--- src/rtl/icache_burst_reader_if.sv ---
// Read-only burst bus between the instruction-cache burst reader and memory.
//
// Signals:
//   ar_valid / ar_ready : read-address handshake
//   ar_addr             : aligned burst byte address (BUS_ADDR_W bits)
//   ar_len              : beats minus one
//   r_valid / r_ready   : read-data handshake
//   r_data              : 32-bit read word
//   r_last              : last beat of the burst as signalled by memory
//   r_err               : per-beat error flag
//
// Modports:
//   master : the burst reader (drives address channel and r_ready)
//   slave  : the memory side
interface icache_burst_reader_if #(
    parameter int BUS_ADDR_W = 32
);
    logic                  ar_valid;
    logic                  ar_ready;
    logic [BUS_ADDR_W-1:0] ar_addr;
    logic [7:0]            ar_len;
    logic                  r_valid;
    logic                  r_ready;
    logic [31:0]           r_data;
    logic                  r_last;
    logic                  r_err;

    modport master (
        output ar_valid, ar_addr, ar_len, r_ready,
        input  ar_ready, r_valid, r_data, r_last, r_err
    );

    modport slave (
        input  ar_valid, ar_addr, ar_len, r_ready,
        output ar_ready, r_valid, r_data, r_last, r_err
    );
endinterface

--- src/rtl/icache_burst_reader.sv ---
// Instruction-cache line-fill burst reader.
//
// Accepts one line-fill request at a time, issues one aligned incrementing
// burst on the read bus and streams the returned words to the cache as a
// registered rvalid/rdata train. Exactly rlen+1 words are delivered per
// accepted request: a short burst is padded with PAD_WORD, extra beats of a
// long burst are drained and discarded. Any bus anomaly sets sticky bus_error.
//
// Ports:
//   clk, rst           : clock, asynchronous active-low reset
//   request/addr/rlen  : line-fill request (held until ack), word address,
//                        burst length minus one (rlen+1 a power of two)
//   ack                : single-cycle acceptance, coincides with the
//                        address handshake
//   rvalid/rdata       : fill word stream, never back-pressured
//   bus                : read bus (master modport)
//   bus_error          : sticky error flag
module icache_burst_reader #(
    parameter int          LINE_W     = 8,
    parameter int          BUS_ADDR_W = 32,
    parameter logic [31:0] PAD_WORD   = 32'h0000_0013
) (
    input  logic        clk,
    input  logic        rst,
    input  logic        request,
    input  logic [29:0] addr,
    input  logic [4:0]  rlen,
    output logic        ack,
    output logic        rvalid,
    output logic [31:0] rdata,
    icache_burst_reader_if.master bus,
    output logic        bus_error
);

    // Bursts longer than a cache line are not meaningful; lengths are
    // confined to the line so the beat counter never runs past it.
    localparam logic [4:0] LEN_MASK = 5'(LINE_W - 1);

    typedef enum logic [2:0] {
        S_IDLE,
        S_ADDR,
        S_DATA,
        S_PAD,
        S_DRAIN
    } state_t;

    state_t                state_q,     state_d;
    logic                  ar_valid_q,  ar_valid_d;
    logic [BUS_ADDR_W-1:0] ar_addr_q,   ar_addr_d;
    logic [4:0]            rlen_q,      rlen_d;
    logic [4:0]            cnt_q,       cnt_d;
    logic                  r_ready_q,   r_ready_d;
    logic                  rvalid_q,    rvalid_d;
    logic [31:0]           rdata_q,     rdata_d;
    logic                  bus_error_q, bus_error_d;

    logic                  beat;

    function automatic logic [4:0] clamp_len(input logic [4:0] len);
        return len & LEN_MASK;
    endfunction

    // rlen+1 is a power of two, so rlen itself is the mask of the low
    // word-address bits to clear. Byte address is then resized to the bus
    // width (BUS_ADDR_W up to 64).
    function automatic logic [BUS_ADDR_W-1:0] align_addr(input logic [29:0] wa,
                                                         input logic [4:0]  len);
        logic [29:0] aligned;
        logic [63:0] wide;
        aligned = wa & ~{25'b0, len};
        wide    = {32'b0, aligned, 2'b00};
        return wide[BUS_ADDR_W-1:0];
    endfunction

    assign beat = bus.r_valid & r_ready_q;

    always_comb begin
        state_d     = state_q;
        ar_valid_d  = ar_valid_q;
        ar_addr_d   = ar_addr_q;
        rlen_d      = rlen_q;
        cnt_d       = cnt_q;
        r_ready_d   = r_ready_q;
        rvalid_d    = 1'b0;
        rdata_d     = rdata_q;
        bus_error_d = bus_error_q;

        case (state_q)
            S_IDLE: begin
                if (request) begin
                    rlen_d     = clamp_len(rlen);
                    ar_addr_d  = align_addr(addr, clamp_len(rlen));
                    ar_valid_d = 1'b1;
                    cnt_d      = 5'd0;
                    state_d    = S_ADDR;
                end
            end

            S_ADDR: begin
                if (bus.ar_ready) begin
                    ar_valid_d = 1'b0;
                    r_ready_d  = 1'b1;
                    state_d    = S_DATA;
                end
            end

            S_DATA: begin
                if (beat) begin
                    rvalid_d = 1'b1;
                    rdata_d  = bus.r_data;
                    if (bus.r_err) begin
                        bus_error_d = 1'b1;
                    end
                    if (cnt_q == rlen_q) begin
                        if (bus.r_last) begin
                            r_ready_d = 1'b0;
                            state_d   = S_IDLE;
                        end else begin
                            // Memory overran the burst: keep accepting and
                            // discarding until it finally signals r_last.
                            bus_error_d = 1'b1;
                            state_d     = S_DRAIN;
                        end
                    end else begin
                        cnt_d = cnt_q + 5'd1;
                        if (bus.r_last) begin
                            bus_error_d = 1'b1;
                            r_ready_d   = 1'b0;
                            state_d     = S_PAD;
                        end
                    end
                end
            end

            // cnt_q is the index of the word being padded this cycle.
            S_PAD: begin
                rvalid_d = 1'b1;
                rdata_d  = PAD_WORD;
                if (cnt_q == rlen_q) begin
                    state_d = S_IDLE;
                end else begin
                    cnt_d = cnt_q + 5'd1;
                end
            end

            S_DRAIN: begin
                if (beat) begin
                    if (bus.r_err) begin
                        bus_error_d = 1'b1;
                    end
                    if (bus.r_last) begin
                        r_ready_d = 1'b0;
                        state_d   = S_IDLE;
                    end
                end
            end

            default: begin
                state_d = S_IDLE;
            end
        endcase
    end

    always_ff @(posedge clk or negedge rst) begin
        if (!rst) begin
            state_q     <= S_IDLE;
            ar_valid_q  <= 1'b0;
            ar_addr_q   <= '0;
            rlen_q      <= 5'd0;
            cnt_q       <= 5'd0;
            r_ready_q   <= 1'b0;
            rvalid_q    <= 1'b0;
            rdata_q     <= 32'd0;
            bus_error_q <= 1'b0;
        end else begin
            state_q     <= state_d;
            ar_valid_q  <= ar_valid_d;
            ar_addr_q   <= ar_addr_d;
            rlen_q      <= rlen_d;
            cnt_q       <= cnt_d;
            r_ready_q   <= r_ready_d;
            rvalid_q    <= rvalid_d;
            rdata_q     <= rdata_d;
            bus_error_q <= bus_error_d;
        end
    end

    // ack is the address handshake itself, so it can only occur in ADDR.
    assign ack          = (state_q == S_ADDR) & ar_valid_q & bus.ar_ready;
    assign rvalid       = rvalid_q;
    assign rdata        = rdata_q;
    assign bus_error    = bus_error_q;
    assign bus.ar_valid = ar_valid_q;
    assign bus.ar_addr  = ar_addr_q;
    assign bus.ar_len   = {3'b000, rlen_q};
    assign bus.r_ready  = r_ready_q;

endmodule

--- src/flat_wrapper.sv ---
// flat-port wrapper written by rule: the top's interface ports become plain ports
module icache_burst_reader_flat 
#(
    parameter int          LINE_W     = 8,
    parameter int          BUS_ADDR_W = 32,
    parameter logic [31:0] PAD_WORD   = 32'h0000_0013
)
  (clk, rst, request, addr, rlen, ack, rvalid, rdata, bus_error, bus_ar_valid, bus_ar_addr, bus_ar_len, bus_r_ready, bus_ar_ready, bus_r_valid, bus_r_data, bus_r_last, bus_r_err);
  icache_burst_reader_if #(.BUS_ADDR_W(BUS_ADDR_W)) bus_i ();
  input  logic clk;
  input  logic rst;
  input  logic request;
  input  logic [29:0] addr;
  input  logic [4:0] rlen;
  output logic ack;
  output logic rvalid;
  output logic [31:0] rdata;
  output logic bus_error;
  output wire logic [$bits(bus_i.ar_valid)-1:0] bus_ar_valid;
  output wire logic [$bits(bus_i.ar_addr)-1:0] bus_ar_addr;
  output wire logic [$bits(bus_i.ar_len)-1:0] bus_ar_len;
  output wire logic [$bits(bus_i.r_ready)-1:0] bus_r_ready;
  input wire logic [$bits(bus_i.ar_ready)-1:0] bus_ar_ready;
  input wire logic [$bits(bus_i.r_valid)-1:0] bus_r_valid;
  input wire logic [$bits(bus_i.r_data)-1:0] bus_r_data;
  input wire logic [$bits(bus_i.r_last)-1:0] bus_r_last;
  input wire logic [$bits(bus_i.r_err)-1:0] bus_r_err;
  assign bus_ar_valid = bus_i.ar_valid;
  assign bus_ar_addr = bus_i.ar_addr;
  assign bus_ar_len = bus_i.ar_len;
  assign bus_r_ready = bus_i.r_ready;
  assign bus_i.ar_ready = bus_ar_ready;
  assign bus_i.r_valid = bus_r_valid;
  assign bus_i.r_data = bus_r_data;
  assign bus_i.r_last = bus_r_last;
  assign bus_i.r_err = bus_r_err;
  icache_burst_reader #(.LINE_W(LINE_W), .BUS_ADDR_W(BUS_ADDR_W), .PAD_WORD(PAD_WORD)) u_core (.clk(clk), .rst(rst), .request(request), .addr(addr), .rlen(rlen), .ack(ack), .rvalid(rvalid), .rdata(rdata), .bus(bus_i), .bus_error(bus_error));
endmodule
--- config.mk ---
export PLATFORM = asap7
export DESIGN_NAME = icache_burst_reader_flat
export DESIGN_NICKNAME = d
export VERILOG_FILES = /design/src/rtl/icache_burst_reader_if.sv /design/src/rtl/icache_burst_reader.sv /design/src/flat_wrapper.sv
export SDC_FILE = /design/constraint.sdc
export NUM_CORES = 1
export LEC_CHECK = 0
export ABC_AREA = 1
export BUFFER_PORTS_ARGS = -buffer_cell BUFx4_ASAP7_75t_R
export CORE_MARGIN = 1
export CORE_UTILIZATION = 43
export CORNER = BC
export CTS_BUF_LIST = BUFx8_ASAP7_75t_R
export CTS_CLUSTER_DIAMETER = 20
export DETAILED_ROUTE_END_ITERATION = 7
export GPL_TIMING_DRIVEN = 0
export HOLD_SLACK_MARGIN = 12.0
export PLACE_DENSITY = 0.78
export REMOVE_ABC_BUFFERS = 1
export SETUP_SLACK_MARGIN = 15.0
export SLEW_MARGIN = 20
export SYNTH_ARGS = -nofsm -noshare
export SYNTH_HDL_FRONTEND = slang
export SYNTH_SLANG_ARGS = --single-unit
--- constraint.sdc ---
# times in ps, capacitances in fF
create_clock -name clk -period 535 [get_ports clk]
set_input_delay 26.75 -clock clk [delete_from_list [all_inputs] [get_ports clk]]
set_output_delay 26.75 -clock clk [all_outputs]
set_load 3 [all_outputs]
### Yosys cells after proc, flatten, opt, wreduce, memory -nomap -nowiden

Index checks and enable logic that the tools add are counted.

* bitwise logic cells: 5
* reduce and logical (&&, ||, !) cells: 14
* mux-type cells: 32
* add/subtract/negate cells: 1
* eq/ne operators: 14

Operator list (number)
* $pmux W32 S2: 1
* $mux W32: 1
* $and A30 B30 Y30: 1
* $not A3 Y30: 1
* $mux W3: 9
* $mux W5: 3
* $pmux W3 S5: 1
* $pmux W5 S3: 1
* $mux W1: 12
* $ne A2 B1 Y1 const B: 5
* $reduce_and A3 Y1: 3
* $pmux W1 S2: 4
* $reduce_and A7 Y1: 1
* $eq A3 B2 Y1 const B: 2
* $ne A2 B2 Y1 const B: 3
* $reduce_bool A2 Y1: 3
* $reduce_bool A3 Y1: 2
* $add A5 B1 Y5 const B: 1
* $eq A5 B3 Y1: 1
* $reduce_and A2 Y1: 2
* $reduce_and A4 Y1: 1
* $and A1 B1 Y1: 3
* $eq A3 B1 Y1 const B: 1
* $eq A3 B3 Y1 const B: 1
* 3 further kinds: 3

* output and inout bits: 77
* bits in registers: 77
* input bits: 74

### Depth between registers and ports, before layout

* word-level depth: 5
* gate-level depth with buffers: 9

### Least setup slack after synthesis

No wires, ideal clock.

* path type: register to register
* from: register u_core.state_q[1]
* to: register u_core.state_q[0]
* arrival: 172.4 ps
* required time: 520.1 ps
* cell stages (with the launch flop): 9
* buffers on the path: 0
* path slack: 347.7 ps
* cells stage by stage: DFFASRHQNx1 > INVx3 > AND3x2 > NAND2x2 > NAND2x2 > NOR2x2 > NAND2x2 > NAND2x1 > NAND2x2

* longest elaborated chain between the ends: 3
* elaborated cells on any way between the ends: 14
* those cells by class: eq/ne: 11; mux: 1; reduce/logical: 2

Ends and longest elaborated chain
* start: declaration: RTL line icache_burst_reader.sv:47 `state_t state_q, state_d;`
* start signal: assignment: RTL line icache_burst_reader.sv:176 `state_q <= state_d;`
* $eq A3 B2 Y1 (tied with other cells): RTL line icache_burst_reader.sv:88 `case (state_q)`
* $ne A3 B2 Y1 (no source line) (tied with other cells)
* $reduce_and A7 Y1 (no source line)

Several ways; a longest one is shown, not always the timed one.
A chain may end at the register's enable or synchronous reset.

### Worst setup path in the final report

* from: register u_core.state_q[0]
* to: register u_core.ar_addr_q[4] (netlist: u_core.bus.ar_addr[4])

* longest elaborated chain between the ends: 2

Ends and longest elaborated chain
* $logic_not A3 Y1: RTL line icache_burst_reader.sv:88
* $reduce_and A2 Y1 (no source line)
* end signal: assignment: RTL line icache_burst_reader.sv:178 `ar_addr_q <= ar_addr_d;`
* end: declaration: RTL line icache_burst_reader.sv:49 `logic [BUS_ADDR_W-1:0] ar_addr_q, ar_addr_d;`

Every way passes these cells.

==> impl_metrics.sql <==
INSERT INTO impl_metrics (metric_group, metric, value, unit) VALUES
('setup_path', 'crit_path_end_kind', 'flip-flop', ''),
('layout', 'ant_cells', '0', ''),
('timing', 'final-max-slew-violation-count', '0', ''),
('synthesis', 'cell_type_contributing_the_most_total_cell_area_after_synthesis', 'DFFASRHQNx1_ASAP7_75t_R', ''),
('layout', 'fillerInstances', '634', ''),
('timing', 'fin_skew', '2.48', 'ps'),
('clocking', 'cts_max_path_buffers', '2', ''),
('layout', 'area.growth.synth_to_final', '42.7', '%'),
('route', 'detail_route.first_pass.iterations', '3', ''),
('clocking', 'clockRootBuffer', 'BUFx8_ASAP7_75t_R', ''),
('setup_path', 'path_class', 'reg -> reg', ''),
('placement', 'number_of_buffers_inserted_by_port_buffering', '141', ''),
('timing', 'slew_headroom', '0.359', ''),
('global_route', 'globalRouteOverflowTotal', '0', ''),
('timing', 'final_period_minus_worst_setup_slack', '301', 'ps'),
('clocking', 'clkSinkCount', '77', ''),
('layout', 'ff_latch_area', '29.2', 'um^2'),
('floorplan', 'core_region_area', '124', 'um^2'),
('synthesis', 'ys_seq_area_frac', '0.535', ''),
('layout', 'drive_above_1_share', '0.364', ''),
('timing', 'timing.final.hold_violations', '0', ''),
('setup_path', 'cp_max_fo', '37', ''),
('setup_path', 'arrival_time_of_data_at_the_critical_path_endpoint', '337', 'ps'),
('floorplan', 'die_area', '176', 'um^2'),
('global_route', 'maximum_number_of_pins_on_one_net_before_global_route_repair', '78', ''),
('pwr', 'fin_total_pwr', '1.23', 'mW'),
('route', 'detail_route.iter0.violations', '80', ''),
('timing', 'post-route-period-util', '0.563', ''),
('floorplan', 'initial_core_util', '0.439', ''),
('route', 'num_vias', '4247', ''),
('timing', 'max_slew.worst_pin.slew', '205', 'ps'),
('layout', 'stdcell_count', '708', ''),
('timing', 'hold-worst-slack', '13.0', 'ps'),
('synthesis', 'flip_flop_cell_with_the_highest_count_after_synthesis', 'DFFASRHQNx1_ASAP7_75t_R', ''),
('synthesis', 'syn-mean-instance-area', '0.146', 'um^2'),
('timing', 'fmax', '3320', 'MHz'),
('route', 'wire_per_inst', '1.71', 'um'),
('global_route', 'global_route_wire_length_before_repair', '1950', 'um'),
('min_path', 'timing.hold.worst.class', 'in -> reg', ''),
('status', 'outcome', 'complete, no violations', ''),
('clocking', 'cts_inserted_buffers', '9', ''),
('route', 'drt.antenna.violating_nets', '0', ''),
('route', 'drcViolationCount', '0', ''),
('layout', 'finish.net_count', '695', ''),
('global_route', 'grt_pass1_vias', '4058', ''),
('flow_run', 'maxCapViolations', '0', ''),
('placement', 'place_hpwl', '894', 'um'),
('synthesis', 'syn_inst', '374', ''),
('placement', 'globalplace.congestion', '0.534', ''),
('setup_path', 'critPathSlowestCell', 'NAND2x1_ASAP7_75t_R', ''),
('clocking', 'post_cts.repair.setup_buffers', '0', ''),
('pwr', 'power_density_over_the_cells', '15800', 'nW/um^2'),
('synthesis', 'netlist_area', '54.6', 'um^2'),
('clocking', 'clock_slew_seen_by_the_registers_of_the_worst_setup_and_hold_paths', '13', 'ps'),
('layout', 'multi_input_area', '19.0', 'um^2'),
('timing', 'fin_tns_setup', '0', 'ps'),
('synthesis', 'yosys-top-cells-area', 'DFFASRHQNx1_ASAP7_75t_R 53%, INVx1_ASAP7_75t_R 6.9%, AO32x1_ASAP7_75t_R 6.2%', ''),
('timing', 'rsz0062_at_grt', 'no', ''),
('route', 'vias_per_cell', '6.00', ''),
('floorplan', 'std_cell_rows', '41', ''),
('clocking', 'depth_of_the_cts_h_tree', '3', ''),
('setup_path', 'worstPathCellList', 'AND3x2 -> NAND2x1 -> NOR2x1 -> AO22x1', ''),
('synthesis', 'synth_largest_type_area_fraction', '0.535', ''),
('setup_path', 'crit_path_max_incr_delay', '107', 'ps'),
('synthesis', 'yosysUniqueCellTypes', '30', ''),
('pwr', 'total_leakage_power', '38.0', 'nW'),
('clocking', 'clkLatencyLatePin', '40', 'ps'),
('synthesis', 'post-synth-top-count-cell', 'INVx1_ASAP7_75t_R', ''),
('setup_path', 'worst-endpoint-required', '570', 'ps'),
('floorplan', 'die_height', '13.3', 'um'),
('floorplan', 'floorplan.io_pins', '151', '');
final timing paths:
| kind | start | endpoint | slack [ps] | cells past startpoint |
|---|---|---|---|---|
| max | u_core.state_q[0] | u_core.bus.ar_addr[4] | 234 | 4 |
| min | addr[21] | u_core.bus.ar_addr[23] | 13 | 3 |
| max reg2reg | u_core.state_q[0] | u_core.bus.ar_addr[4] | 234 | 4 |
| min reg2reg | u_core.bus_error | u_core.bus_error | 38 | 1 |
| max in group asynchronous | rst | u_core.rdata[12] | 476 | 2 |
| min in group asynchronous | rst | u_core.bus.ar_addr[27] | 21 | 2 |
state kept, by name, summed over array words and instances (netlist names):
signal	flops
u_core.state_q	3
u_core.bus_error	1
u_core.bus.ar_valid	1
u_core.rvalid	1
u_core.cnt_q	5
u_core.bus.r_ready	1
u_core.rdata	32
u_core.rlen_q	3
u_core.bus.ar_addr	30
layer usage:
| layer | vias to the layer above | wire [um] | global-route usage |
|---|---|---|---|
| M4 | 57 | 174 | 0.0463 |
| M6 | 0 | 0 | 0 |
| M1 | 1609 | - | - |
| M5 | 0 | 44 | 0.0287 |
| M2 | 2269 | 453 | 0.193 |
| M7 | - | 0 | 0 |
| M3 | 312 | 539 | 0.153 |
where the power goes:
group	internal (mW)	switching, mW	total (mW)
Sequential	0.340	0.0514	0.392
Combinational	0.309	0.355	0.664
Clock	0.0958	0.0761	0.172
kinds of logic (layout without fill, tap and decap cells):
kind of cell	after synthesis	after routing	share of synthesized area
XOR/XNOR	8	8	0.0240
flip-flops	77	77	0.535
AND/OR/NAND/NOR	77	77	0.147
buffers and inverters	119	289	0.116
other	2	84	0.00160
AO/OA/AOI/OAI	91	91	0.177
critical path: cells and delay by family, from the launching register on:
kind,cells,cell delay [ps]
and+or+nand+nor,3,188
DFF,1,62
AOI/OAI and AO/OA,1,28
final cells by class:
class	instances	area share
Multi-Input combinational cell	176	0.244
Clock inverter	5	0.00393
Tap cell	82	0.0307
Sequential cell	77	0.375
Tie cell	84	0.0472
Clock buffer	11	0.0247
Timing Repair Buffer	182	0.223
Inverter	91	0.0522
per-stage QoR:
stage	setup slack [ps]	cell area (um^2)
2_1_floorplan	285	55.9
3_3_place_gp	242	72.7
3_5_place_dp	237	72.7
4_1_cts	235	77.8
5_1_grt	217	77.9
6_report	234	77.9
what timing repair did:
action,CTS,global route
endpoints found under the hold margin,39,9
gates resized for setup,0,0
hold buffers,39,2
endpoints found under the setup margin,0,0
layout by cell type (no fill, tap or decap), types with 3 or more instances in the layout:
cell type	Yosys	final
AOI21x1_ASAP7_75t_R	7	7
AND3x1_ASAP7_75t_R	32	32
DFFASRHQNx1_ASAP7_75t_R	77	77
BUFx4_ASAP7_75t_R	0	141
NAND2x2_ASAP7_75t_R	7	7
XOR2x2_ASAP7_75t_R	3	3
NOR2x1_ASAP7_75t_R	7	7
AO22x1_ASAP7_75t_R	3	3
NOR2x2_ASAP7_75t_R	6	6
NAND3x1_ASAP7_75t_R	3	3
OAI21x1_ASAP7_75t_R	11	11
AOI22x1_ASAP7_75t_R	3	3
AO32x1_ASAP7_75t_R	29	29
BUFx8_ASAP7_75t_R	0	11
AO21x1_ASAP7_75t_R	36	36
TIEHIx1_ASAP7_75t_R	1	77
NAND2x1_ASAP7_75t_R	14	14
BUFx2_ASAP7_75t_R	20	41
TIELOx1_ASAP7_75t_R	1	7
INVx2_ASAP7_75t_R	4	7
XNOR2x2_ASAP7_75t_R	3	3
INVx1_ASAP7_75t_R	86	87
Note: power is estimated with default switching activity, not from simulation.
